The PDK used here is ASAP7 with modified .lib files: the timing, capacitance and power values were changed, while the .lef, .gds and wire RC files are unchanged. All results below are for the modified .lib, and differ from what the original PDK gives.

`src/rtl/riscv_mc_pkg.sv`:
```
// Shared definitions for the multi-cycle RV32I-subset controller: opcode and
// function-field constants, datapath select encodings, ALU decoder modes and
// the sequencer state enum.
package riscv_mc_pkg;

    localparam int unsigned OPCODE_W = 7;
    localparam int unsigned FUNC3_W  = 3;
    localparam int unsigned FUNC7_W  = 7;
    localparam int unsigned ALUCTL_W = 3;
    localparam int unsigned IMMSRC_W = 3;
    localparam int unsigned SEL_W    = 2;
    localparam int unsigned FSM_W    = 4;

    // Opcodes (IR[6:0])
    localparam logic [OPCODE_W-1:0] OP_R    = 7'b0110011;
    localparam logic [OPCODE_W-1:0] OP_I    = 7'b0010011;
    localparam logic [OPCODE_W-1:0] OP_LW   = 7'b0000011;
    localparam logic [OPCODE_W-1:0] OP_SW   = 7'b0100011;
    localparam logic [OPCODE_W-1:0] OP_B    = 7'b1100011;
    localparam logic [OPCODE_W-1:0] OP_JAL  = 7'b1101111;
    localparam logic [OPCODE_W-1:0] OP_JALR = 7'b1100111;
    localparam logic [OPCODE_W-1:0] OP_LUI  = 7'b0110111;

    // func3 / func7 values used by the decoders
    localparam logic [FUNC3_W-1:0] F3_ADD = 3'b000;
    localparam logic [FUNC3_W-1:0] F3_SLT = 3'b010;
    localparam logic [FUNC3_W-1:0] F3_XOR = 3'b100;
    localparam logic [FUNC3_W-1:0] F3_OR  = 3'b110;
    localparam logic [FUNC3_W-1:0] F3_AND = 3'b111;
    localparam logic [FUNC3_W-1:0] F3_BEQ = 3'b000;
    localparam logic [FUNC3_W-1:0] F3_BNE = 3'b001;
    localparam logic [FUNC7_W-1:0] F7_BASE = 7'b0000000;
    localparam logic [FUNC7_W-1:0] F7_ALT  = 7'b0100000;

    // ALUControl
    localparam logic [ALUCTL_W-1:0] ALU_ADD = 3'b000;
    localparam logic [ALUCTL_W-1:0] ALU_SUB = 3'b001;
    localparam logic [ALUCTL_W-1:0] ALU_AND = 3'b010;
    localparam logic [ALUCTL_W-1:0] ALU_OR  = 3'b011;
    localparam logic [ALUCTL_W-1:0] ALU_SLT = 3'b100;
    localparam logic [ALUCTL_W-1:0] ALU_XOR = 3'b110;

    // ImmSrc
    localparam logic [IMMSRC_W-1:0] IMM_I = 3'b000;
    localparam logic [IMMSRC_W-1:0] IMM_S = 3'b001;
    localparam logic [IMMSRC_W-1:0] IMM_B = 3'b010;
    localparam logic [IMMSRC_W-1:0] IMM_J = 3'b011;
    localparam logic [IMMSRC_W-1:0] IMM_U = 3'b100;

    // ResultSrc
    localparam logic [SEL_W-1:0] RES_ALUOUT = 2'b00;
    localparam logic [SEL_W-1:0] RES_DATA   = 2'b01;
    localparam logic [SEL_W-1:0] RES_ALURES = 2'b10;
    localparam logic [SEL_W-1:0] RES_IMM    = 2'b11;

    // ALUSrcA / ALUSrcB
    localparam logic [SEL_W-1:0] SRCA_PC    = 2'b00;
    localparam logic [SEL_W-1:0] SRCA_OLDPC = 2'b01;
    localparam logic [SEL_W-1:0] SRCA_REG   = 2'b10;
    localparam logic [SEL_W-1:0] SRCB_REG   = 2'b00;
    localparam logic [SEL_W-1:0] SRCB_IMM   = 2'b01;
    localparam logic [SEL_W-1:0] SRCB_FOUR  = 2'b10;

    // ALU decoder modes
    typedef enum logic [1:0] {
        MODE_ADD = 2'd0,
        MODE_SUB = 2'd1,
        MODE_R   = 2'd2,
        MODE_I   = 2'd3
    } alu_mode_t;

    // Sequencer states; encodings are visible on StateO
    typedef enum logic [FSM_W-1:0] {
        S_FETCH    = 4'd0,
        S_DECODE   = 4'd1,
        S_MEMADR   = 4'd2,
        S_MEMREAD  = 4'd3,
        S_MEMWB    = 4'd4,
        S_MEMWRITE = 4'd5,
        S_EXECUTER = 4'd6,
        S_EXECUTEI = 4'd7,
        S_ALUWB    = 4'd8,
        S_BRANCH   = 4'd9,
        S_JAL      = 4'd10,
        S_JALR     = 4'd11,
        S_JALR_PC  = 4'd12,
        S_LUI      = 4'd13,
        S_ERROR    = 4'd14
    } state_t;

endpackage

```
`src/rtl/multicycle_controller_if.sv`:
```
// Controller <-> datapath bundle.
//   master: controller side (IR fields, Zero, MemReady in; selects/enables out)
//   slave : datapath side (mirror image)
// With MULTICYCLE_ILLEGAL_TRAP_EN defined the bundle also carries Illegal.
interface multicycle_controller_if #(
    parameter int unsigned STATE_W = 4
);
    logic [6:0]         op;
    logic [2:0]         func3;
    logic [6:0]         func7;
    logic               Zero;
    logic               MemReady;
    logic               PCWrite;
    logic               AdrSrc;
    logic               MemWrite;
    logic               IRWrite;
    logic               RegWrite;
    logic [1:0]         ResultSrc;
    logic [1:0]         ALUSrcA;
    logic [1:0]         ALUSrcB;
    logic [2:0]         ALUControl;
    logic [2:0]         ImmSrc;
    logic [STATE_W-1:0] StateO;
`ifdef MULTICYCLE_ILLEGAL_TRAP_EN
    logic               Illegal;
`endif

    modport master (
`ifdef MULTICYCLE_ILLEGAL_TRAP_EN
        output Illegal,
`endif
        input  op, func3, func7, Zero, MemReady,
        output PCWrite, AdrSrc, MemWrite, IRWrite, RegWrite,
        output ResultSrc, ALUSrcA, ALUSrcB, ALUControl, ImmSrc, StateO
    );

    modport slave (
`ifdef MULTICYCLE_ILLEGAL_TRAP_EN
        input  Illegal,
`endif
        output op, func3, func7, Zero, MemReady,
        input  PCWrite, AdrSrc, MemWrite, IRWrite, RegWrite,
        input  ResultSrc, ALUSrcA, ALUSrcB, ALUControl, ImmSrc, StateO
    );

endinterface

```
`src/rtl/mc_alu_decoder.sv`:
```
// Combinational ALU operation decoder.
//   mode        : forced add, forced sub, R-type decode or I-type decode
//   func3/func7 : instruction function fields from the IR
//   alu_control : ALU operation select; unsupported combinations give add
module mc_alu_decoder
    import riscv_mc_pkg::*;
(
    input  alu_mode_t              mode,
    input  logic [FUNC3_W-1:0]     func3,
    input  logic [FUNC7_W-1:0]     func7,
    output logic [ALUCTL_W-1:0]    alu_control
);

    always_comb begin
        alu_control = ALU_ADD;
        case (mode)
            MODE_SUB: alu_control = ALU_SUB;
            MODE_R: begin
                if (func7 == F7_BASE) begin
                    case (func3)
                        F3_SLT:  alu_control = ALU_SLT;
                        F3_XOR:  alu_control = ALU_XOR;
                        F3_OR:   alu_control = ALU_OR;
                        F3_AND:  alu_control = ALU_AND;
                        default: alu_control = ALU_ADD;
                    endcase
                end else if (func7 == F7_ALT && func3 == F3_ADD) begin
                    alu_control = ALU_SUB;
                end
            end
            // andi is not part of the subset, so 3'b111 falls back to add
            MODE_I: begin
                case (func3)
                    F3_SLT:  alu_control = ALU_SLT;
                    F3_XOR:  alu_control = ALU_XOR;
                    F3_OR:   alu_control = ALU_OR;
                    default: alu_control = ALU_ADD;
                endcase
            end
            default: alu_control = ALU_ADD;
        endcase
    end

endmodule

```
`src/rtl/multicycle_controller.sv`:
```
// Multi-cycle RV32I-subset sequencer. Walks each instruction through its
// phases, sharing one ALU and one memory port, and stalls on MemReady.
//   clk, rst : clock, synchronous active-high reset
//   bus      : multicycle_controller_if.master (IR fields, Zero, MemReady in;
//              datapath enables/selects, ALUControl, ImmSrc, StateO out)
// Optional: MULTICYCLE_ILLEGAL_TRAP_EN sends unknown opcodes and unsupported
// branch func3 to a sticky ERROR state and drives bus.Illegal.
module multicycle_controller
    import riscv_mc_pkg::*;
#(
    parameter int unsigned STATE_W = 4
)(
    input  logic                   clk,
    input  logic                   rst,
    multicycle_controller_if.master bus
);

    state_t                 state_q;
    state_t                 state_d;
    alu_mode_t              alu_mode;
    logic [ALUCTL_W-1:0]    alu_ctrl;
    logic                   pc_write;
    logic                   mem_write;
    logic                   ir_write;
    logic                   reg_write;

    mc_alu_decoder u_alu_dec (
        .mode        (alu_mode),
        .func3       (bus.func3),
        .func7       (bus.func7),
        .alu_control (alu_ctrl)
    );

    // State register
    always_ff @(posedge clk) begin
        if (rst) begin
            state_q <= S_FETCH;
        end else begin
            state_q <= state_d;
        end
    end

    // Next state and per-state datapath controls
    always_comb begin
        state_d       = state_q;
        pc_write      = 1'b0;
        mem_write     = 1'b0;
        ir_write      = 1'b0;
        reg_write     = 1'b0;
        alu_mode      = MODE_ADD;
        bus.AdrSrc    = 1'b0;
        bus.ResultSrc = RES_ALUOUT;
        bus.ALUSrcA   = SRCA_PC;
        bus.ALUSrcB   = SRCB_REG;
        bus.ImmSrc    = IMM_I;

        case (state_q)
            S_FETCH: begin
                bus.ALUSrcA   = SRCA_PC;
                bus.ALUSrcB   = SRCB_FOUR;
                bus.ResultSrc = RES_ALURES;
                ir_write      = bus.MemReady;
                pc_write      = bus.MemReady;
                if (bus.MemReady) begin
                    state_d = S_DECODE;
                end
            end
            // ALUOut captures OldPC + imm as the branch/jal target
            S_DECODE: begin
                bus.ALUSrcA = SRCA_OLDPC;
                bus.ALUSrcB = SRCB_IMM;
                bus.ImmSrc  = (bus.op == OP_JAL) ? IMM_J : IMM_B;
                case (bus.op)
                    OP_LW, OP_SW: state_d = S_MEMADR;
                    OP_R:         state_d = S_EXECUTER;
                    OP_I:         state_d = S_EXECUTEI;
                    OP_B:         state_d = S_BRANCH;
                    OP_JAL:       state_d = S_JAL;
                    OP_JALR:      state_d = S_JALR;
                    OP_LUI:       state_d = S_LUI;
`ifdef MULTICYCLE_ILLEGAL_TRAP_EN
                    default:      state_d = S_ERROR;
`else
                    default:      state_d = S_FETCH;
`endif
                endcase
            end
            S_MEMADR: begin
                bus.ALUSrcA = SRCA_REG;
                bus.ALUSrcB = SRCB_IMM;
                bus.ImmSrc  = (bus.op == OP_SW) ? IMM_S : IMM_I;
                state_d     = (bus.op == OP_SW) ? S_MEMWRITE : S_MEMREAD;
            end
            S_MEMREAD: begin
                bus.AdrSrc = 1'b1;
                if (bus.MemReady) begin
                    state_d = S_MEMWB;
                end
            end
            S_MEMWB: begin
                bus.ResultSrc = RES_DATA;
                reg_write     = 1'b1;
                state_d       = S_FETCH;
            end
            // Write request stays up for the whole stall
            S_MEMWRITE: begin
                bus.AdrSrc    = 1'b1;
                bus.ResultSrc = RES_ALUOUT;
                mem_write     = 1'b1;
                if (bus.MemReady) begin
                    state_d = S_FETCH;
                end
            end
            S_EXECUTER: begin
                bus.ALUSrcA = SRCA_REG;
                bus.ALUSrcB = SRCB_REG;
                alu_mode    = MODE_R;
                state_d     = S_ALUWB;
            end
            S_EXECUTEI: begin
                bus.ALUSrcA = SRCA_REG;
                bus.ALUSrcB = SRCB_IMM;
                bus.ImmSrc  = IMM_I;
                alu_mode    = MODE_I;
                state_d     = S_ALUWB;
            end
            S_ALUWB: begin
                bus.ResultSrc = RES_ALUOUT;
                reg_write     = 1'b1;
                state_d       = S_FETCH;
            end
            // PC takes the DECODE-computed target from ALUOut when taken
            S_BRANCH: begin
                bus.ALUSrcA   = SRCA_REG;
                bus.ALUSrcB   = SRCB_REG;
                bus.ResultSrc = RES_ALUOUT;
                alu_mode      = MODE_SUB;
                state_d       = S_FETCH;
                case (bus.func3)
                    F3_BEQ:  pc_write = bus.Zero;
                    F3_BNE:  pc_write = ~bus.Zero;
`ifdef MULTICYCLE_ILLEGAL_TRAP_EN
                    default: state_d  = S_ERROR;
`else
                    default: pc_write = 1'b0;
`endif
                endcase
            end
            // PC <- target in ALUOut while the ALU forms the OldPC + 4 link
            S_JAL: begin
                bus.ALUSrcA   = SRCA_OLDPC;
                bus.ALUSrcB   = SRCB_FOUR;
                bus.ResultSrc = RES_ALUOUT;
                pc_write      = 1'b1;
                state_d       = S_ALUWB;
            end
            S_JALR: begin
                bus.ALUSrcA = SRCA_REG;
                bus.ALUSrcB = SRCB_IMM;
                bus.ImmSrc  = IMM_I;
                state_d     = S_JALR_PC;
            end
            // rs1 was latched in DECODE, so rd == rs1 is safe here
            S_JALR_PC: begin
                bus.ALUSrcA   = SRCA_OLDPC;
                bus.ALUSrcB   = SRCB_FOUR;
                bus.ResultSrc = RES_ALUOUT;
                pc_write      = 1'b1;
                state_d       = S_ALUWB;
            end
            S_LUI: begin
                bus.ImmSrc    = IMM_U;
                bus.ResultSrc = RES_IMM;
                reg_write     = 1'b1;
                state_d       = S_FETCH;
            end
`ifdef MULTICYCLE_ILLEGAL_TRAP_EN
            S_ERROR: state_d = S_ERROR;
`endif
            default: state_d = S_FETCH;
        endcase
    end

    // Enables are forced low in any cycle where reset is seen
    always_comb begin
        bus.PCWrite    = pc_write  & ~rst;
        bus.MemWrite   = mem_write & ~rst;
        bus.IRWrite    = ir_write  & ~rst;
        bus.RegWrite   = reg_write & ~rst;
        bus.ALUControl = alu_ctrl;
        bus.StateO     = STATE_W'(state_q);
`ifdef MULTICYCLE_ILLEGAL_TRAP_EN
        bus.Illegal    = (state_q == S_ERROR);
`endif
    end

endmodule

```
`src/flat_wrapper.sv`:
```
// flat-port wrapper written by rule: the top's interface ports become plain ports
module multicycle_controller_flat import riscv_mc_pkg::*;
#(
    parameter int unsigned STATE_W = 4
)
  (clk, rst, bus_op, bus_func3, bus_func7, bus_Zero, bus_MemReady, bus_PCWrite, bus_AdrSrc, bus_MemWrite, bus_IRWrite, bus_RegWrite, bus_ResultSrc, bus_ALUSrcA, bus_ALUSrcB, bus_ALUControl, bus_ImmSrc, bus_StateO);
  multicycle_controller_if #(.STATE_W(STATE_W)) bus_i ();
  input  logic clk;
  input  logic rst;
  input wire logic [$bits(bus_i.op)-1:0] bus_op;
  input wire logic [$bits(bus_i.func3)-1:0] bus_func3;
  input wire logic [$bits(bus_i.func7)-1:0] bus_func7;
  input wire logic [$bits(bus_i.Zero)-1:0] bus_Zero;
  input wire logic [$bits(bus_i.MemReady)-1:0] bus_MemReady;
  output wire logic [$bits(bus_i.PCWrite)-1:0] bus_PCWrite;
  output wire logic [$bits(bus_i.AdrSrc)-1:0] bus_AdrSrc;
  output wire logic [$bits(bus_i.MemWrite)-1:0] bus_MemWrite;
  output wire logic [$bits(bus_i.IRWrite)-1:0] bus_IRWrite;
  output wire logic [$bits(bus_i.RegWrite)-1:0] bus_RegWrite;
  output wire logic [$bits(bus_i.ResultSrc)-1:0] bus_ResultSrc;
  output wire logic [$bits(bus_i.ALUSrcA)-1:0] bus_ALUSrcA;
  output wire logic [$bits(bus_i.ALUSrcB)-1:0] bus_ALUSrcB;
  output wire logic [$bits(bus_i.ALUControl)-1:0] bus_ALUControl;
  output wire logic [$bits(bus_i.ImmSrc)-1:0] bus_ImmSrc;
  output wire logic [$bits(bus_i.StateO)-1:0] bus_StateO;
  assign bus_i.op = bus_op;
  assign bus_i.func3 = bus_func3;
  assign bus_i.func7 = bus_func7;
  assign bus_i.Zero = bus_Zero;
  assign bus_i.MemReady = bus_MemReady;
  assign bus_PCWrite = bus_i.PCWrite;
  assign bus_AdrSrc = bus_i.AdrSrc;
  assign bus_MemWrite = bus_i.MemWrite;
  assign bus_IRWrite = bus_i.IRWrite;
  assign bus_RegWrite = bus_i.RegWrite;
  assign bus_ResultSrc = bus_i.ResultSrc;
  assign bus_ALUSrcA = bus_i.ALUSrcA;
  assign bus_ALUSrcB = bus_i.ALUSrcB;
  assign bus_ALUControl = bus_i.ALUControl;
  assign bus_ImmSrc = bus_i.ImmSrc;
  assign bus_StateO = bus_i.StateO;
  multicycle_controller #(.STATE_W(STATE_W)) u_core (.clk(clk), .rst(rst), .bus(bus_i));
endmodule
```
`config.mk`:
```
export PLATFORM = asap7
export DESIGN_NAME = multicycle_controller_flat
export DESIGN_NICKNAME = d
export VERILOG_FILES = /design/src/rtl/riscv_mc_pkg.sv /design/src/rtl/multicycle_controller_if.sv /design/src/rtl/mc_alu_decoder.sv /design/src/rtl/multicycle_controller.sv /design/src/flat_wrapper.sv
export SDC_FILE = /design/constraint.sdc
export NUM_CORES = 1
export LEC_CHECK = 0
export ABC_AREA = 1
export ABC_CLOCK_PERIOD_IN_PS = 120
export BUFFER_PORTS_ARGS = -buffer_cell BUFx4_ASAP7_75t_R
export CAP_MARGIN = 20
export CORE_AREA = 1 1 6.5 6.7
export CORNER = TC
export CTS_CLUSTER_DIAMETER = 10
export DETAILED_ROUTE_END_ITERATION = 12
export DIE_AREA = 0 0 7.5 7.7
export PLACE_DENSITY = 0.81
export SLEW_MARGIN = 20
export SYNTH_ARGS = -nofsm -noshare
export SYNTH_HDL_FRONTEND = slang
export SYNTH_SLANG_ARGS = --single-unit
export TC_NLDM_LIB_FILES = /design/modified/asap7sc7p5t_AO_RVT_TT_nldm_211120.lib /design/modified/asap7sc7p5t_INVBUF_RVT_TT_nldm_220122.lib /design/modified/asap7sc7p5t_OA_RVT_TT_nldm_211120.lib /design/modified/asap7sc7p5t_SIMPLE_RVT_TT_nldm_211120.lib /design/modified/asap7sc7p5t_SEQ_RVT_TT_nldm_220123.lib
```
`constraint.sdc`:
```
# times in ps, capacitances in fF
create_clock -name clk -period 120 [get_ports clk]
set_input_delay 6 -clock clk [delete_from_list [all_inputs] [get_ports clk]]
set_output_delay 6 -clock clk [all_outputs]
set_load 3 [all_outputs]
```
`asap7_excerpts/config.mk`:
```
# From asap7/config.mk (excerpt)
# The design's config.mk overrides what is set with ?=.
export DONT_USE_CELLS          = *x1p*_ASAP7* *xp*_ASAP7*
export DONT_USE_CELLS          += SDF* ICG*
export PLACE_DENSITY ?= 0.60
export MIN_ROUTING_LAYER       ?= M2
export MIN_CLK_ROUTING_LAYER   ?= M4
export MAX_ROUTING_LAYER       ?= M7
```
`asap7_excerpts/tech.lef`:
```
# From asap7/lef/asap7_tech_1x_201209.lef (excerpt)
LAYER M1
  TYPE ROUTING ;
  DIRECTION VERTICAL ;
  PITCH 0.036 ;
  WIDTH 0.018 ;
END M1
LAYER M2
  TYPE ROUTING ;
  DIRECTION HORIZONTAL ;
  WIDTH 0.018 ;
  PITCH 0.045 0.036 ;
END M2
LAYER M3
  TYPE ROUTING ;
  DIRECTION VERTICAL ;
  PITCH 0.036 ;
  WIDTH 0.018 ;
END M3
LAYER M4
  TYPE ROUTING ;
  DIRECTION HORIZONTAL ;
  PITCH 0.048 ;
  WIDTH 0.024 ;
END M4
LAYER M5
  TYPE ROUTING ;
  DIRECTION VERTICAL ;
  PITCH 0.048 ;
  WIDTH 0.024 ;
END M5
LAYER M6
  TYPE ROUTING ;
  DIRECTION HORIZONTAL ;
  PITCH 0.064 ;
  WIDTH 0.032 ;
END M6
LAYER M7
  TYPE ROUTING ;
  DIRECTION VERTICAL ;
  PITCH 0.064 ;
  WIDTH 0.032 ;
  TYPE ROUTING ;
  DIRECTION VERTICAL ;
END M7
# From asap7/lef/asap7sc7p5t_28_R_1x_220121a.lef (excerpt)
SITE asap7sc7p5t
  CLASS CORE ;
  SIZE 0.054 BY 0.270 ;
END asap7sc7p5t
```
`asap7_excerpts/setRC.tcl`:
```
# From asap7/setRC.tcl (excerpt)
# Resistance in kohm and capacitance in fF, per um of wire. Final timing uses extracted values instead.
set_layer_rc -layer M2 -resistance 4.62311E-02 -capacitance 1.84542E-01
set_layer_rc -layer M3 -resistance 3.63251E-02 -capacitance 1.53955E-01
set_layer_rc -layer M4 -resistance 2.03083E-02 -capacitance 1.89434E-01
set_layer_rc -layer M5 -resistance 1.93005E-02 -capacitance 1.71593E-01
set_layer_rc -layer M6 -resistance 1.18619E-02 -capacitance 1.76146E-01
set_layer_rc -layer M7 -resistance 1.25311E-02 -capacitance 1.47030E-01
set_wire_rc -signal -resistance 3.23151E-02 -capacitance 1.73323E-01
set_wire_rc -clock -resistance 5.13971E-02 -capacitance 1.44549E-01
```
`asap7_excerpts/modified/cells.lib`:
```
/* modified .lib (not the original values) */
/* An excerpt, not the whole library; the values are the modified ones that the flow read. Cells:
   for some kinds of gate, the type with the most instances after synthesis of run 1. Some cells of
   the worst setup path after layout of run 1 are included. Delay tables are given for some arcs of
   that path, cut to the rows and columns near its slews and loads. Where several tables fit an
   arc's edges, the slowest sets its delay; tables that set no delay on this path are left out.
   Further tables are examples, with their first few index points only. All files have the units and
   conditions of the first. Everything else is left out. */
/* /design/modified/asap7sc7p5t_AO_RVT_TT_nldm_211120.lib (modified) */
library (asap7sc7p5t_AO_RVT_TT_nldm_211120) {
  delay_model : table_lookup;
  capacitive_load_unit (1,ff);
  leakage_power_unit : "1pW";
  time_unit : "1ps";
  voltage_unit : "1V";
  input_threshold_pct_fall : 50;
  input_threshold_pct_rise : 50;
  nom_voltage : 0.7;
  output_threshold_pct_fall : 50;
  output_threshold_pct_rise : 50;
  slew_lower_threshold_pct_fall : 10;
  slew_lower_threshold_pct_rise : 10;
  slew_upper_threshold_pct_fall : 90;
  slew_upper_threshold_pct_rise : 90;
  lu_table_template (delay_template_7x7_x1) {
    variable_1 : input_net_transition;
    variable_2 : total_output_net_capacitance;
  }
  power_lut_template (power_template_7x7_x1) {
    variable_1 : input_transition_time;
    variable_2 : total_output_net_capacitance;
  }
  cell (AOI21x1_ASAP7_75t_R) {
    area : 0.11664;
    leakage_power () {
      value : 78.7146;
    }
    pin (Y) {
      direction : output;
      function : "(!A1 * !B) + (!A2 * !B)";
      max_capacitance : 23.04;
      timing () {
        related_pin : "A2";
        timing_sense : negative_unate;
        timing_type : combinational;
        cell_fall (delay_template_7x7_x1) {
          index_1 ("10, 20");
          index_2 ("0.72, 1.44");
          values ( \
            "5.14399, 6.34934", \
            "6.24999, 7.616" \
          );
        }
      }
      timing () {
        related_pin : "B";
        timing_sense : negative_unate;
        timing_type : combinational;
        when : "(A1 * !A2)";
        cell_rise (delay_template_7x7_x1) {
          index_1 ("10, 20, 40, 80");
          index_2 ("0.72, 1.44");
          values ( \
            "6.69984, 8.37911", \
            "8.48194, 10.2162", \
            "10.9269, 13.2766", \
            "14.1923, 17.3187" \
          );
        }
      }
      internal_power () {
        related_pin : "B";
        when : "(!A1 * !A2)";
        rise_power (power_template_7x7_x1) {
          index_1 ("5, 10, 20");
          index_2 ("0.36, 0.72");
          values ( \
            "0.499704, 0.50748", \
            "0.488387, 0.498057", \
            "0.48787, 0.48775" \
          );
        }
      }
    }
    pin (A1) {
      direction : input;
      capacitance : 1.04577;
    }
    pin (A2) {
      direction : input;
      capacitance : 0.905492;
    }
    pin (B) {
      direction : input;
      capacitance : 1.06631;
    }
  }
}
/* /design/modified/asap7sc7p5t_INVBUF_RVT_TT_nldm_220122.lib (modified) */
library (asap7sc7p5t_INVBUF_RVT_TT_nldm_211120) {
  lu_table_template (delay_template_7x7_x1) {
    variable_1 : input_net_transition;
    variable_2 : total_output_net_capacitance;
  }
  power_lut_template (power_template_7x7_x1) {
    variable_1 : input_transition_time;
    variable_2 : total_output_net_capacitance;
  }
  cell (BUFx6f_ASAP7_75t_R) {
    area : 0.1458;
    leakage_power () {
      value : 208.729;
    }
    pin (Y) {
      direction : output;
      function : "A";
      max_capacitance : 184.32;
      timing () {
        related_pin : "A";
        timing_sense : positive_unate;
        timing_type : combinational;
        cell_fall (delay_template_7x7_x1) {
          index_1 ("5, 10");
          index_2 ("2.88, 5.76, 11.52");
          values ( \
            "15.2216, 17.3801, 20.9895", \
            "16.9784, 19.1388, 22.7555" \
          );
        }
      }
    }
    pin (A) {
      direction : input;
      capacitance : 1.35924;
    }
  }
  cell (INVx1_ASAP7_75t_R) {
    area : 0.04374;
    leakage_power () {
      value : 36.8343;
    }
    pin (Y) {
      direction : output;
      function : "!A";
      max_capacitance : 46.08;
      timing () {
        related_pin : "A";
        timing_sense : negative_unate;
        timing_type : combinational;
        cell_rise (delay_template_7x7_x1) {
          index_1 ("5, 10, 20");
          index_2 ("0.72, 1.44, 2.88");
          values ( \
            "3.79893, 5.41269, 8.56653", \
            "4.78465, 6.38875, 9.5221", \
            "6.37626, 8.39773, 11.6405" \
          );
        }
      }
      internal_power () {
        related_pin : "A";
        rise_power (power_template_7x7_x1) {
          index_1 ("5, 10");
          index_2 ("0.72, 1.44, 2.88");
          values ( \
            "0.15197, 0.155946, 0.158632", \
            "0.145296, 0.149047, 0.150196" \
          );
        }
      }
    }
    pin (A) {
      direction : input;
      capacitance : 0.570334;
    }
  }
}
/* /design/modified/asap7sc7p5t_OA_RVT_TT_nldm_211120.lib (modified) */
library (asap7sc7p5t_OA_RVT_TT_nldm_211120) {
  lu_table_template (delay_template_7x7_x1) {
    variable_1 : input_net_transition;
    variable_2 : total_output_net_capacitance;
  }
  cell (OAI21x1_ASAP7_75t_R) {
    area : 0.11664;
    leakage_power () {
      value : 100.861;
    }
    pin (Y) {
      direction : output;
      function : "(!A1 * !A2) + (!B)";
      max_capacitance : 46.08;
      timing () {
        related_pin : "B";
        timing_sense : negative_unate;
        timing_type : combinational;
        when : "(!A1 * A2)";
        cell_fall (delay_template_7x7_x1) {
          index_1 ("10, 20");
          index_2 ("1.44, 2.88, 5.76");
          values ( \
            "10.3378, 14.0086, 21.2489", \
            "13.0555, 16.8545, 23.9821" \
          );
        }
      }
    }
    pin (A1) {
      direction : input;
      capacitance : 1.12352;
    }
    pin (A2) {
      direction : input;
      capacitance : 0.962022;
    }
    pin (B) {
      direction : input;
      capacitance : 1.2632;
    }
  }
}
/* /design/modified/asap7sc7p5t_SIMPLE_RVT_TT_nldm_211120.lib (modified) */
library (asap7sc7p5t_SIMPLE_RVT_TT_nldm_211120) {
  lu_table_template (delay_template_7x7_x1) {
    variable_1 : input_net_transition;
    variable_2 : total_output_net_capacitance;
  }
  cell (AND2x4_ASAP7_75t_R) {
    area : 0.1458;
    pin (Y) {
      direction : output;
      function : "(A * B)";
      max_capacitance : 184.32;
      timing () {
        related_pin : "B";
        timing_sense : positive_unate;
        timing_type : combinational;
        cell_fall (delay_template_7x7_x1) {
          index_1 ("20, 40");
          index_2 ("2.88, 5.76");
          values ( \
            "14.8587, 16.7858", \
            "18.8437, 20.8107" \
          );
        }
      }
    }
    pin (A) {
      direction : input;
      capacitance : 0.91031;
    }
    pin (B) {
      direction : input;
      capacitance : 0.877911;
    }
  }
  cell (AND3x1_ASAP7_75t_R) {
    area : 0.08748;
    leakage_power () {
      value : 51.3876;
    }
    pin (Y) {
      direction : output;
      function : "(A * B * C)";
      max_capacitance : 46.08;
    }
    pin (A) {
      direction : input;
      capacitance : 0.524882;
    }
    pin (B) {
      direction : input;
      capacitance : 0.492183;
    }
    pin (C) {
      direction : input;
      capacitance : 0.491538;
    }
  }
  cell (NAND2x1_ASAP7_75t_R) {
    area : 0.08748;
    leakage_power () {
      value : 72.076;
    }
    pin (Y) {
      direction : output;
      function : "(!A) + (!B)";
      max_capacitance : 46.08;
    }
    pin (A) {
      direction : input;
      capacitance : 0.990183;
    }
    pin (B) {
      direction : input;
      capacitance : 0.990331;
    }
  }
  cell (NAND3x2_ASAP7_75t_R) {
    area : 0.2916;
    pin (Y) {
      direction : output;
      function : "(!A) + (!B) + (!C)";
      max_capacitance : 92.16;
      timing () {
        related_pin : "A";
        timing_sense : negative_unate;
        timing_type : combinational;
        cell_rise (delay_template_7x7_x1) {
          index_1 ("5, 10");
          index_2 ("1.44, 2.88");
          values ( \
            "6.60733, 8.71867", \
            "7.71243, 9.83242" \
          );
        }
      }
    }
    pin (A) {
      direction : input;
      capacitance : 2.64384;
    }
    pin (B) {
      direction : input;
      capacitance : 2.58437;
    }
    pin (C) {
      direction : input;
      capacitance : 2.38467;
    }
  }
  cell (NOR2x1_ASAP7_75t_R) {
    area : 0.08748;
    leakage_power () {
      value : 41.852;
    }
    pin (Y) {
      direction : output;
      function : "(!A * !B)";
      max_capacitance : 46.08;
      timing () {
        related_pin : "A";
        timing_sense : negative_unate;
        timing_type : combinational;
        cell_rise (delay_template_7x7_x1) {
          index_1 ("5, 10");
          index_2 ("0.72, 1.44, 2.88");
          values ( \
            "7.02708, 9.15136, 13.3362", \
            "8.16553, 10.3066, 14.5132" \
          );
        }
      }
    }
    pin (A) {
      direction : input;
      capacitance : 1.1816;
    }
    pin (B) {
      direction : input;
      capacitance : 1.20027;
    }
  }
  cell (OR3x1_ASAP7_75t_R) {
    area : 0.08748;
    leakage_power () {
      value : 60.2598;
    }
    pin (Y) {
      direction : output;
      function : "(A) + (B) + (C)";
      max_capacitance : 46.08;
      timing () {
        related_pin : "A";
        timing_sense : positive_unate;
        timing_type : combinational;
        cell_rise (delay_template_7x7_x1) {
          index_1 ("5, 10, 20");
          index_2 ("0.72, 1.44, 2.88");
          values ( \
            "10.2446, 12.601, 17.0791", \
            "11.5349, 13.8869, 18.372", \
            "13.7487, 16.1063, 20.5964" \
          );
        }
      }
    }
    pin (A) {
      direction : input;
      capacitance : 0.544188;
    }
    pin (B) {
      direction : input;
      capacitance : 0.508817;
    }
    pin (C) {
      direction : input;
      capacitance : 0.50908;
    }
  }
}
/* /design/modified/asap7sc7p5t_SEQ_RVT_TT_nldm_220123.lib (modified) */
library (asap7sc7p5t_SEQ_RVT_TT_nldm_220123) {
  lu_table_template (delay_template_7x7) {
    variable_1 : input_net_transition;
    variable_2 : total_output_net_capacitance;
  }
  power_lut_template (passive_power_template_7x1) {
    variable_1 : input_transition_time;
  }
  cell (DFFHQNx1_ASAP7_75t_R) {
    area : 0.2916;
    leakage_power () {
      value : 114.868;
    }
    pin (QN) {
      direction : output;
      function : "IQN";
      max_capacitance : 46.08;
    }
    pin (CLK) {
      direction : input;
      capacitance : 0.555441;
      internal_power () {
        when : "(!D * !QN)";
        fall_power (passive_power_template_7x1) {
          index_1 ("5, 10");
          values ( \
            "0.717296, 0.713006" \
          );
        }
      }
    }
    pin (D) {
      direction : input;
      capacitance : 0.653822;
    }
    ff (IQN,IQNN) {
      clocked_on : "CLK";
      next_state : "!D";
    }
  }
  cell (DFFHQNx2_ASAP7_75t_R) {
    area : 0.30618;
    pin (QN) {
      direction : output;
      function : "IQN";
      max_capacitance : 92.16;
      timing () {
        related_pin : "CLK";
        timing_sense : non_unate;
        timing_type : rising_edge;
        cell_fall (delay_template_7x7) {
          index_1 ("5, 10, 20");
          index_2 ("5.76, 11.52");
          values ( \
            "42.7094, 50.8084", \
            "43.7414, 51.8414", \
            "45.6925, 53.793" \
          );
        }
      }
    }
    pin (CLK) {
      direction : input;
      capacitance : 0.555585;
    }
    pin (D) {
      direction : input;
      capacitance : 0.654064;
    }
    ff (IQN,IQNN) {
      clocked_on : "CLK";
      next_state : "!D";
    }
  }
}
```
Results with the modified .lib:
# Cells and area after synthesis of run 1, for the excerpt's cell types
synth_cell_usage:
  columns: ["lib_cell", "count", "area_um2"]
  rows:
  - ["INVx1", 28, 1.225]
  - ["AOI21x1", 19, 2.216]
  - ["AND3x1", 13, 1.137]
  - ["NAND2x1", 12, 1.050]
  - ["NOR2x1", 12, 1.050]
  - ["DFFHQNx1", 4, 1.166]
  - ["AND2x4", 3, 0.437]
  - ["BUFx6f", 3, 0.437]
  - ["OR3x1", 3, 0.262]
  - ["OAI21x1", 2, 0.233]
  - ["other types (16)", 34, 3.572]
  - ["total", 133, 12.787]

# Cell delays on the worst setup path of the routed design of run 1
# With extracted wires. A load is pins plus wire; the timer also models wire resistance, so a delay can differ from the table's value at that load.
layout_path_start:
  path_kind: "register to output"
  launch_clock_arrival_ps: 34.5
layout_arcs:
  columns: ["lib_cell", "pins", "edge_in_out", "input_wire_delay_ps", "input_slew_ps", "fanout", "load_cap_fF", "cell_delay_ps"]
  rows:
  - ["DFFHQNx2", "CLK to QN", "rise to fall", 0.0, 12.3, 7, 11.06, 51.1]
  - ["AND2x4", "B to Y", "fall to fall", 1.3, 36.4, 3, 5.35, 19.5]
  - ["NAND3x2", "A to Y", "fall to rise", 0.6, 9.7, 2, 2.28, 8.8]
  - ["OAI21x1", "B to Y", "rise to fall", 0.2, 15.4, 3, 3.16, 16.0]
  - ["AOI21x1", "B to Y", "fall to rise", 0.7, 22.9, 1, 1.09, 9.8]
  - ["AOI21x1", "A2 to Y", "rise to fall", 0.1, 11.1, 1, 1.42, 6.4]
  - ["BUFx6f", "A to Y", "fall to fall", 0.1, 8.3, 1, 3.25, 16.5]
layout_path_end:
  t_arrival_ps: 166.0
  required_time_ps: 114.0
  path_slack_ps: -52.0

Results with the modified .lib:
==> summary.txt, run 1 <==
CTS
  • H-tree depth: 1
  • Insertion delay of the later-clocked pin in the worst-skew pair: 34 ps
  • TritonCTS buffer count: 3
  • CTS Root Buffer Type: BUFx2
  • CTS tree: done
  • Clk buf depth: 2
  • Clock sink count: 4
  • Clock transition at the registers of the reported paths: 12 ps

Routing
  • Routed via count: 1309
  • Final WL: 337 um
  • DR DRC count: 0
  • Drt pass-1 iters: 2
  • Drt via density: 5.59
  • ANT nets after route: 0
  • Routed length per placed instance: 1.44 um
  • Iteration-0 DRC Markers: 10

GRT
  • Largest net degree at the start of global routing: 8
  • GR Util All Layers: 7.34%
  • First-pass GRT wire length: 572 um
  • Overall overflow remaining after global route: 0
  • Number of global-route vias before repair: 1383

Timing
  • Transition time at the pin with the least slew margin: 39.3 ps
  • RSZ-0062 raised after global routing: yes
  • Aggregate negative setup slack: -903 ps
  • WHS: 1.24 ps
  • Worst clock skew on the final layout: 2.03 ps
  • Final setup violating endpoints: 25
  • Final count of pins violating max slew: 0
  • Tcrit/Tclk final: 143%
  • Hold violation total from the final report: 0
  • Post-layout minimum cycle time: 172 ps
  • Timing-limited maximum frequency: 5810 MHz
  • Relative max-transition margin: 87.7%
  • Post-layout worst setup margin: -52.0 ps

Run status
  • Violated checks: setup timing
  • Status: complete, but fails checks

Floorplan
  • Chip height: 7.70 um
  • Initial core utilization: 43.4%
  • Number of primary I/O pins: 42
  • Core Rows: 20
  • Die footprint: 57.8 um^2
  • Std-Cell Core Area: 29.5 um^2
  • Die outline width: 7.50 um

Synth
  • Leading area contributor after synthesis: AOI21x1
  • Sequential area share after synthesis: 9.12%
  • Number of unique standard cell types used by synthesis: 26
  • Share of Yosys cell area claimed by the top area cell type: 17.3%
  • Gate count of the mapped netlist: 133
  • Yosys warning count: 1
  • Number of nets in the synthesized netlist: 154
  • Flops & latches, synth: 4
  • Top area cells in the synthesized netlist: AOI21x1 17%, INVx1 9.6%, DFFHQNx1 9.1%
  • Avg Synthesized Cell Area: 0.0961 um^2
  • Synthesized cell area: 12.8 um^2

Worst setup path
  • Capturing element of the worst setup path: bus_PCWrite
  • Data arrival time of the critical path: 166 ps
  • Source of the critical timing path: u_core.bus.StateO[1]
  • Crit path capture type: output port
  • FF-to-FF path depth: 9
  • Type of the worst setup path: reg -> out
  • Setup crit start kind: flip-flop
  • Worst reg2reg endpoint: u_core.bus.StateO[2]
  • Worst reg2reg path startpoint: u_core.bus.StateO[1]
  • R2R Setup Slk: -34 ps
  • Critical Path RT: 114 ps
  • Critical path peak fanout: 7

Cells and area
  • Diodes inserted: 0
  • Sequential cell area in the final layout: 1.21 um^2
  • Total Nets Final: 216
  • Filler instances: 170
  • Signed area change from the synthesized netlist to the final layout: 67.6%
  • Fraction of layout cells with a size suffix above 1: 50.0%
  • Number of flip-flops in the largest register: 4
  • Area used by multi-input combinational logic: 10.1 um^2

Place
  • Final HPWL DP: 276 um
  • Final weighted congestion in routability-driven placement: 0.468
  • Number of port buffers: 41

Power and ir drop
  • Power density normalized to cell area: 17700 mW/mm^2
  • Leakage power figure: 14.2 nW
  • Power Total: 380 uW
  • Worst voltage drop across the vdd grid: 11.8 mV

Hold path
  • Class of the tightest hold or removal check: in -> reg

Job
  • Count of maximum capacitance violations: 0
-- worst max-delay path: stages (launching register included) --
cell,delay [ps]
DFFHQNx2,51
AND2x4,20
NAND3x2,9
OAI21x1,16
AOI21x1,10
AOI21x1,6
BUFx6f,17
-- Yosys cell counts --
cell       n
INVx1     28
AOI21x1   19
AND3x1    13
NAND2x1   12
NOR2x1    12
AND2x2     6
AO21x1     6
DFFHQNx1   4
AND2x4     3
AOI22x1    3
BUFx6f     3
INVx2      3
OR3x1      3
AND4x1     2
AND4x2     2
NAND3x1    2
OA21x2     2
OAI21x1    2
AO221x1    1
AO221x2    1
AO32x1     1
BUFx2      1
INVx6      1
NOR2x2     1
OR2x2      1
OR4x1      1
-- kinds of logic (layout without fill, tap and decap cells) --
group / after synthesis / count (layout) / synth area share, %
buffers and inverters: 36 / 97 / 15.8
flip-flops: 4 / 4 / 9.12
AO/OA/AOI/OAI: 35 / 35 / 31.6
AND/OR/NAND/NOR: 58 / 58 / 43.4
-- final cells by class --
type	instances	share of cell area, %
timing repair buffer	61	33.1
clock buffer	3	1.02
multi-input combinational	93	47.2
clock inverter	1	0.204
inverter	32	7.41
sequential	4	5.65
tap	40	5.44
-- power by group --
group          leakage [nW]  total [mW]  internal, mW  switching [mW]
clock network         0.123      0.0627        0.0427          0.0200
logic                  13.6       0.254         0.168          0.0861
registers             0.524      0.0638        0.0555         0.00826
-- metal layers --
metal  track usage (%)  up-vias  wire (um)
M1                   -      555          -
M5                1.26        0         11
M2                13.6      676        114
M4                2.90       20         26
M7                   0        -          0
M3                17.4       58        185
M6                   0        0          0
-- what timing repair did --
action	4_1_cts	5_1_grt
hold buffers	1	0
setup buffers	4	7
gates resized for setup	57	8
endpoints found under the setup margin	24	25
pin swaps	11	3
hold endpoints to repair	3	0
-- stage by stage --
step | worst slack [ps] | instances | utilization (%) | instance area [um^2]
floorplan | -10.4 | 133 | - | 12.9
global placement | -24.7 | 223 | 64.5 | 19.0
detailed placement | -25.9 | 223 | 64.5 | 19.0
CTS | -49.2 | 231 | 71.7 | 21.1
global route | -56.4 | 234 | 72.8 | 21.4
finish | -52.0 | 234 | 72.8 | 21.4
-- cells in the final DEF, fill, tap and decap left out --
cell	netlist	final
AND3x2	0	1
AND2x4	3	4
BUFx6f	3	24
BUFx4	0	23
INVx3	0	3
OR4x1	1	1
INVx6	1	1
AND3x1	13	11
AOI21x1	19	19
DFFHQNx1	4	1
AND4x2	2	2
AO32x1	1	1
BUFx2	1	4
DFFHQNx2	0	3
AO21x2	0	2
NAND3x1	2	1
AOI22x1	3	3
AND2x2	6	5
OR2x2	1	1
OR3x1	3	3
OAI21x1	2	2
NOR2x1	12	9
NOR2x2	1	4
NAND2x1	12	12
BUFx3	0	12
AND4x1	2	2
INVx1	28	27
NAND3x2	0	1
AO221x2	1	1
AO21x1	6	4
OA21x2	2	2
INVx2	3	2
AO221x1	1	1
BUFx4f	0	1
AND3x4	0	1
-- worst min-delay path by stage --
| stage | startpoint | end | slack [ps] | depth (start not counted) |
|---|---|---|---|---|
| 3_5_place_dp | rst | u_core.bus.StateO[3] | 29 | 2 |
| 3_3_place_gp | rst | u_core.bus.StateO[1] | 29 | 2 |
| 2_1_floorplan | rst | u_core.bus.StateO[1] | 3 | 1 |
| 5_1_grt | bus_MemReady | u_core.bus.StateO[2] | 2 | 4 |
| 6_report | bus_MemReady | u_core.bus.StateO[2] | 1 | 4 |
| 4_1_cts | bus_MemReady | u_core.bus.StateO[2] | 1 | 4 |
No activity file was read; power rests on OpenSTA's default activity.
==> run 2, diff against run 1 <==
Settings changed: MAX_ROUTING_LAYER set to M5.
Results with the modified .lib:
==> run 2 against run 1 <==
Compared with the run above:
- sequential share of layout area barely moved
- via count rose by 0.61%
- count of clock-buffer cells in the layout did not move
- the flow still finishes with violations (setup timing)
- fmax rose by 1.8%
==> summary.txt, run 2 (synthesized netlist as in run 1, its figures left out) <==
Timing
  • Final count of pins violating max slew: 0 (unchanged)
  • Post-layout worst setup margin: -48.9 ps (was -52.0 ps)
  • Worst clock skew on the final layout: 2.22 ps (was 2.03 ps)
  • RSZ-0062 raised after global routing: yes (unchanged)
  • Tcrit/Tclk final: 141% (was 143%)
  • Timing-limited maximum frequency: 5920 MHz (was 5810 MHz)
  • Post-layout minimum cycle time: 169 ps (was 172 ps)
  • Aggregate negative setup slack: -868 ps (was -903 ps)
  • Transition time at the pin with the least slew margin: 38.6 ps (was 39.3 ps)
  • Hold violation total from the final report: 0 (unchanged)
  • Final setup violating endpoints: 25 (unchanged)
  • Relative max-transition margin: 87.9% (was 87.7%)

CTS
  • TritonCTS buffer count: 3 (unchanged)
  • Clock transition at the registers of the reported paths: 13 ps (was 12 ps)
  • CTS Root Buffer Type: BUFx2 (unchanged)
  • H-tree depth: 1 (unchanged)
  • Insertion delay of the later-clocked pin in the worst-skew pair: 35 ps (was 34 ps)
  • CTS tree: done (unchanged)
  • Clock sink count: 4 (unchanged)
  • Clk buf depth: 2 (unchanged)

Floorplan
  • Die outline width: 7.50 um (unchanged)
  • Number of primary I/O pins: 42 (unchanged)
  • Die footprint: 57.8 um^2 (unchanged)
  • Core Rows: 20 (unchanged)
  • Chip height: 7.70 um (unchanged)
  • Initial core utilization: 43.4% (unchanged)
  • Std-Cell Core Area: 29.5 um^2 (unchanged)

Power and ir drop
  • Worst voltage drop across the vdd grid: 11.2 mV (was 11.8 mV)
  • Power density normalized to cell area: 17800 mW/mm^2 (was 17700 mW/mm^2)
  • Power Total: 383 uW (was 380 uW)
  • Leakage power figure: 14.3 nW (was 14.2 nW)

Cells and area
  • Signed area change from the synthesized netlist to the final layout: 68.1% (was 67.6%)
  • Filler instances: 157 (was 170)
  • Total Nets Final: 216 (unchanged)
  • Most common cell after layout, fill and taps aside: INVx1 (unchanged)
  • Fraction of layout cells with a size suffix above 1: 51.0% (was 50.0%)
  • Final Core Density: 73.0% (was 72.8%)
  • Diodes inserted: 0 (unchanged)
  • Number of flip-flops in the largest register: 4 (unchanged)
  • Most frequent cells in the layout: 26 x INVx1, 24 x BUFx4, 23 x BUFx6f (was 27 x INVx1, 24 x BUFx6f, 23 x BUFx4)
  • Non-Filler Instances: 234 (unchanged)

Worst setup path
  • Worst-path cell chain: INVx6 > NOR2x2 > BUFx3 > AO221x2 > BUFx6f (was AND2x4 > NAND3x2 > OAI21x1 > AOI21x1 > AOI21x1 > BUFx6f)
  • Worst reg2reg path startpoint: u_core.bus.StateO[1] (unchanged)
  • Buffers plus inverters on the worst setup path: 3 (was 1)
  • R2R Setup Slk: -35 ps (was -34 ps)
  • Critical Path Slowest Stage Cell: DFFHQNx2 (unchanged)
  • Setup crit start kind: flip-flop (unchanged)
  • Top Family by Delay on Critical Path: flip-flops (unchanged)
  • Crit path capture type: output port (unchanged)
  • Critical Path RT: 114 ps (about the same)
  • Critical path peak fanout: 7 (unchanged)
  • FF-to-FF path depth: 9 (unchanged)
  • Type of the worst setup path: reg -> out (unchanged)
  • Data arrival time of the critical path: 163 ps (was 166 ps)
  • Critical path's largest stage delay: 51 ps (about the same)
  • Worst reg2reg endpoint: u_core.bus.StateO[2] (unchanged)

Place
  • Final weighted congestion in routability-driven placement: 0.513 (was 0.468)
  • Number of port buffers: 41 (unchanged)
  • Final HPWL DP: 276 um (about the same)
  • Number of cells in the design after placement: 223 (unchanged)

GRT
  • Number of global-route vias before repair: 1354 (was 1383)
  • GR Util All Layers: 9.56% (was 7.34%)
  • Overall overflow remaining after global route: 0 (unchanged)
  • First-pass GRT wire length: 568 um (was 572 um)
  • Largest net degree at the start of global routing: 8 (unchanged)

Routing
  • Drt pass-1 iters: 2 (unchanged)
  • Drt via density: 5.63 (was 5.59)
  • DR DRC count: 0 (unchanged)
  • ANT nets after route: 0 (unchanged)
  • Iteration-0 DRC Markers: 13 (was 10)
  • Final WL: 335 um (was 337 um)
  • Routed via count: 1317 (was 1309)
  • Routed length per placed instance: 1.43 um (was 1.44 um)

Hold path
  • Class of the tightest hold or removal check: in -> reg (unchanged)
  • Worst hold path stage count: 4 (unchanged)
  • Endpoint, Worst Hold: u_core.bus.StateO[2] (unchanged)
  • Hold_sp: bus_MemReady (unchanged)

Job
  • Count of maximum capacitance violations: 0 (unchanged)

Run status
  • Status: complete, but fails checks (unchanged)
  • Violated checks: setup timing (unchanged)
==> run 2: where the power goes <==
part / switching, mW / internal [mW] / total, mW
Sequential: 0.00813 / 0.0555 / 0.0637
Combinational: 0.0872 / 0.169 / 0.256
Clock: 0.0205 / 0.0427 / 0.0632
==> run 2: final cells by class <==
| class | count | area, um^2 | area share [%] |
|---|---|---|---|
| clock buffer | 3 | 0.219 | 1.02 |
| clock inverter | 1 | 0.0437 | 0.204 |
| inverter | 32 | 1.60 | 7.46 |
| multi-input combinational | 93 | 10.2 | 47.6 |
| sequential | 4 | 1.21 | 5.63 |
| tap | 40 | 1.17 | 5.43 |
| timing repair buffer | 61 | 7.01 | 32.6 |
==> run 2: worst max-delay path by stage <==
stage,startpoint,cells after the start,endpoint
after CTS,u_core.bus.StateO[1],5,bus_ALUSrcB[1]
after detailed placement,u_core.bus.StateO[1],6,bus_ALUControl[1]
after global placement,u_core.bus.StateO[1],6,bus_PCWrite
after floorplan,u_core.bus.StateO[0],6,bus_ImmSrc[0]
final,u_core.bus.StateO[1],5,bus_ALUSrcB[0]
after global routing,u_core.bus.StateO[1],5,bus_ALUSrcA[0]
==> run 2: metrics by stage <==
stage          hold WS, ps  cell area (um^2)  setup WS (ps)
2_1_floorplan         2.68              12.9          -10.4
3_3_place_gp          28.7              19.0          -24.7
3_5_place_dp          28.9              19.0          -26.3
4_1_cts               1.33              21.3          -47.4
5_1_grt               1.77              21.5          -52.8
6_report              1.82              21.5          -48.9
==> run 2: worst register-to-register path, stage by stage (launching register included) <==
cell and delay (ps):
DFFHQNx2 51, INVx6 8, NOR2x2 11, BUFx3 22, AOI22x1 9, BUFx3 17, AOI21x1 11, AOI21x1 8
INVx1 5, AOI21x1 6
==> run 2: per-layer routing <==
metal | part of all wire [%] | GRT usage [%] | routed length [um]
M2 | 33 | 13.1 | 110
M3 | 55 | 17.9 | 185
M4 | 7.8 | 2.76 | 26
M5 | 3.6 | 1.26 | 12
M6 | 0 | - | 0
M7 | 0 | - | 0
==> run 2: timing repair <==
item | in CTS | in global routing
hold buffers | 1 | 0
pin swaps | 15 | 5
gates cloned | 0 | 0
setup endpoints to repair | 25 | 25
gates resized for setup | 57 | 8
setup buffers | 5 | 6
hold endpoints to repair | 3 | 0
==> run 3, diff against run 2 <==
Settings changed: ABC_AREA 1 to not set, CORE_AREA 1 1 6.5 6.7 to 1 1 6.4 6.6, DIE_AREA 0 0 7.5 7.7 to 0 0 7.4 7.6, PLACE_DENSITY 0.81 to 0.76.
Results with the modified .lib:
==> run 3 against run 2 <==
Compared with the run above:
- the flow still finishes with violations (setup timing)
- cell count shrank 0.85%
- wire length grew 16%
- first-iteration DRC count grew 31%
- combinational power grew to 5.8 times the previous value
- critical path depth grew 1
- die area shrank 2.6%
- fmax shrank 10%
- clock power grew 4.4%
- critical endpoint is now bus_ALUControl[0]
- largest power group unchanged
==> summary.txt, run 3 <==
Job
  • Count of maximum capacitance violations: 0 (unchanged)

CTS
  • TritonCTS buffer count: 3 (unchanged)
  • Clk buf depth: 2 (unchanged)
  • Clock sink count: 4 (unchanged)
  • CTS tree: done (unchanged)
  • H-tree depth: 1 (unchanged)
  • Insertion delay of the later-clocked pin in the worst-skew pair: 36 ps (was 35 ps)
  • Clock transition at the registers of the reported paths: 13 ps (about the same)
  • CTS Root Buffer Type: BUFx2 (unchanged)

Synth
  • Top post-synthesis cells by count: 19 x AND3x1, 12 x AO21x1, 11 x INVx1 (was 28 x INVx1, 19 x AOI21x1, 13 x AND3x1)
  • Leading cell type by number of instances after synthesis: AND3x1 (was INVx1)
  • Synthesized cell area: 12.3 um^2 (was 12.8 um^2)
  • Number of unique standard cell types used by synthesis: 27 (was 26)
  • Avg Synthesized Cell Area: 0.101 um^2 (was 0.0961 um^2)
  • Sequential area share after synthesis: 9.50% (was 9.12%)
  • Leading area contributor after synthesis: AND3x1 (was AOI21x1)
  • Share of Yosys cell area claimed by the top area cell type: 13.5% (was 17.3%)
  • Fraction of synthesis flops using an asynchronous set or reset pin: 0% (unchanged)
  • Gate count of the mapped netlist: 122 (was 133)
  • Top area cells in the synthesized netlist: AND3x1 14%, DFFHQNx1 9.5%, AO21x1 8.6% (was AOI21x1 17%, INVx1 9.6%, DFFHQNx1 9.1%)
  • Flops & latches, synth: 4 (unchanged)
  • Main flop type after synthesis: DFFHQNx1 (unchanged)
  • Number of nets in the synthesized netlist: 143 (was 154)
  • Yosys warning count: 1 (unchanged)

Run status
  • Status: complete, but fails checks (unchanged)
  • Violated checks: setup timing (unchanged)

Worst setup path
  • Setup crit start kind: flip-flop (unchanged)
  • Critical Path RT: 114 ps (about the same)
  • Data arrival time of the critical path: 182 ps (was 163 ps)
  • FF-to-FF path depth: 6 (was 9)
  • Critical path peak fanout: 5 (was 7)
  • Critical Path Slowest Stage Cell: DFFHQNx1 (was DFFHQNx2)
  • Type of the worst setup path: reg -> out (unchanged)
  • Crit path capture type: output port (unchanged)
  • R2R Setup Slk: -48 ps (was -35 ps)
  • Worst-path cell chain: INVx2 > OR4x1 > OR5x1 > INVx1 > OR3x1 > BUFx6f (was INVx6 > NOR2x2 > BUFx3 > AO221x2 > BUFx6f)
  • Buffers plus inverters on the worst setup path: 3 (unchanged)
  • Critical path's largest stage delay: 41 ps (was 51 ps)
  • Worst reg2reg endpoint: u_core.bus.StateO[2] (unchanged)
  • Worst reg2reg path startpoint: u_core.bus.StateO[1] (unchanged)
  • Top Family by Delay on Critical Path: simple AND/OR/NAND/NOR gates (was flip-flops)

Routing
  • DR DRC count: 0 (unchanged)
  • Routed length per placed instance: 1.68 um (was 1.43 um)
  • Routed length on M4: 38 um (was 26 um)
  • Drt pass-1 iters: 2 (unchanged)
  • Drt via density: 6.18 (was 5.63)
  • ANT nets after route: 0 (unchanged)
  • Routed via count: 1434 (was 1317)
  • Total M3 wirelength after detailed routing: 205 um (was 185 um)
  • WL M2: 132 um (was 110 um)
  • Iteration-0 DRC Markers: 17 (was 13)
  • Final WL: 390 um (was 335 um)

Cells and area
  • Sequential cell area in the final layout: 1.21 um^2 (unchanged)
  • Non-Filler Instances: 232 (was 234)
  • Fraction of layout cells with a size suffix above 1: 60.9% (was 51.0%)
  • Most common cell after layout, fill and taps aside: BUFx6f (was INVx1)
  • Number of flip-flops in the largest register: 4 (unchanged)
  • Fin area: 22.1 um^2 (was 21.5 um^2)
  • Total Nets Final: 214 (was 216)
  • Diodes inserted: 0 (unchanged)
  • Signed area change from the synthesized netlist to the final layout: 80.1% (was 68.1%)
  • Filler instances: 157 (unchanged)
  • Area used by multi-input combinational logic: 10.1 um^2 (was 10.2 um^2)
  • Most frequent cells in the layout: 33 x BUFx6f, 24 x BUFx4, 16 x AND3x1 (was 26 x INVx1, 24 x BUFx4, 23 x BUFx6f)

Timing
  • Tcrit/Tclk final: 157% (was 141%)
  • Timing-limited maximum frequency: 5310 MHz (was 5920 MHz)
  • Final setup violating endpoints: 25 (unchanged)
  • Post-layout minimum cycle time: 188 ps (was 169 ps)
  • Final count of pins violating max slew: 0 (unchanged)
  • Transition time at the pin with the least slew margin: 31.8 ps (was 38.6 ps)
  • Relative max-transition margin: 90.1% (was 87.9%)
  • RSZ-0062 raised after global routing: yes (unchanged)
  • Worst clock skew on the final layout: 1.48 ps (was 2.22 ps)
  • Hold violation total from the final report: 0 (unchanged)
  • Post-layout worst setup margin: -68.2 ps (was -48.9 ps)
  • WHS: 2.29 ps (was 1.82 ps)

GRT
  • GR Util All Layers: 10.7% (was 9.56%)
  • Largest net degree at the start of global routing: 9 (was 8)
  • Number of global-route vias before repair: 1395 (was 1354)
  • Overall overflow remaining after global route: 0 (unchanged)
  • First-pass GRT wire length: 600 um (was 568 um)

Power and ir drop
  • Leakage power figure: 14.8 nW (was 14.3 nW)
  • Power Total: 1.68 mW (was 383 uW)
  • Part of the power in combinational logic: 88.2% (was 66.8%)
  • Worst voltage drop across the vdd grid: 42.5 mV (was 11.2 mV)
  • Power density normalized to cell area: 76000 mW/mm^2 (was 17800 mW/mm^2)
  • Switch Pwr: 489 uW (was 116 uW)
  • Int Pwr: 1.19 mW (was 267 uW)
  • Part of the total power dissipated in the clock network: 3.9% (was 16.5%)
  • Sequential group share of total power: 7.9% (was 16.6%)
  • Switching share of total power: 29.1% (was 30.3%)

Place
  • Area after DPL: 19.0 um^2 (about the same)
  • Setup slack after placement: -38.5 ps (was -26.3 ps)
  • Number of cells in the design after placement: 218 (was 223)
  • Final HPWL DP: 291 um (was 276 um)
  • Number of port buffers: 41 (unchanged)
  • Final weighted congestion in routability-driven placement: 0.513 (about the same)

Floorplan
  • Initial core utilization: 42.5% (was 43.4%)
  • Die footprint: 56.2 um^2 (was 57.8 um^2)
  • Chip height: 7.60 um (was 7.70 um)
  • Std-Cell Core Area: 28.9 um^2 (was 29.5 um^2)
  • Number of primary I/O pins: 42 (unchanged)
  • Die outline width: 7.40 um (was 7.50 um)
  • Core Rows: 20 (unchanged)

Hold path
  • Class of the tightest hold or removal check: in -> reg (unchanged)
  • Worst hold path stage count: 3 (was 4)
  • Hold_sp: rst (was bus_MemReady)
  • Endpoint, Worst Hold: u_core.bus.StateO[3] (was u_core.bus.StateO[2])
==> run 3: layout make-up <==
type	instances	share of cell area (%)
Timing Repair Buffer	73	39.2
Inverter	13	3.17
Tap cell	40	5.28
Sequential cell	4	5.47
Multi-Input combinational cell	98	45.6
Clock inverter	1	0.198
Clock buffer	3	0.989
==> run 3: how the worst max path moves through the flow <==
| stage | from | to | cells after the start |
|---|---|---|---|
| final | u_core.bus.StateO[3] | bus_ALUControl[0] | 6 |
| after detailed placement | bus_func7[3] | bus_ALUControl[0] | 7 |
| after global placement | bus_func7[3] | bus_ALUControl[0] | 7 |
| after floorplan | u_core.bus.StateO[0] | u_core.bus.StateO[0] | 6 |
| after global routing | u_core.bus.StateO[3] | bus_ALUControl[0] | 6 |
| after CTS | u_core.bus.StateO[3] | bus_ALUControl[0] | 6 |
==> run 3: metal layers <==
| metal | part of all wire [%] | vias to the layer above | global-route usage [%] |
|---|---|---|---|
| M1 | - | 584 | - |
| M2 | 34 | 741 | 16.1 |
| M3 | 53 | 92 | 18.8 |
| M4 | 9.7 | 17 | 2.26 |
| M5 | 3.6 | 0 | 2.17 |
| M6 | 0 | 0 | - |
| M7 | 0 | - | - |
==> run 3: stage by stage <==
stage / TNS (ps) / util, %
2_1_floorplan: -153 / -
3_3_place_gp: -474 / 65.7
3_5_place_dp: -493 / 65.7
4_1_cts: -1116 / 72.7
5_1_grt: -1243 / 76.6
6_report: -1156 / 76.6
==> run 3: logic make-up after synthesis <==
| logic type | after synthesis | synth area share (%) |
|---|---|---|
| simple gates | 65 | 48.7 |
| compound gates | 29 | 24.6 |
| buf+inv | 20 | 12.0 |
| xor+xnor | 4 | 5.23 |
| flops | 4 | 9.50 |
==> run 3: worst reg2reg max path, stage delays in order (launching register included) <==
cell and delay (ps):
DFFHQNx2 42, BUFx3 24, AND4x2 27, BUFx6f 19, AND3x1 15, OR3x1 11
OA211x2 22
==> run 3: power groups by stage <==
stage | combinational (mW) | clock, mW | sequential, mW
global route | 1.52 | 0.0677 | 0.134
detailed placement | 1.14 | 0 | 0.129
floorplan | 0.779 | 0 | 0.116
CTS | 1.35 | 0.0631 | 0.131
finish | 1.48 | 0.0660 | 0.132
global placement | 1.13 | 0 | 0.129
==> run 3: repair_timing <==
item                                   in CTS  in global routing
gates resized for setup                    47                 22
pin swaps                                  11                  6
hold buffers                                1                  0
setup buffers                               4                  5
setup endpoints to repair                  25                 25
endpoints found under the hold margin       1                  0
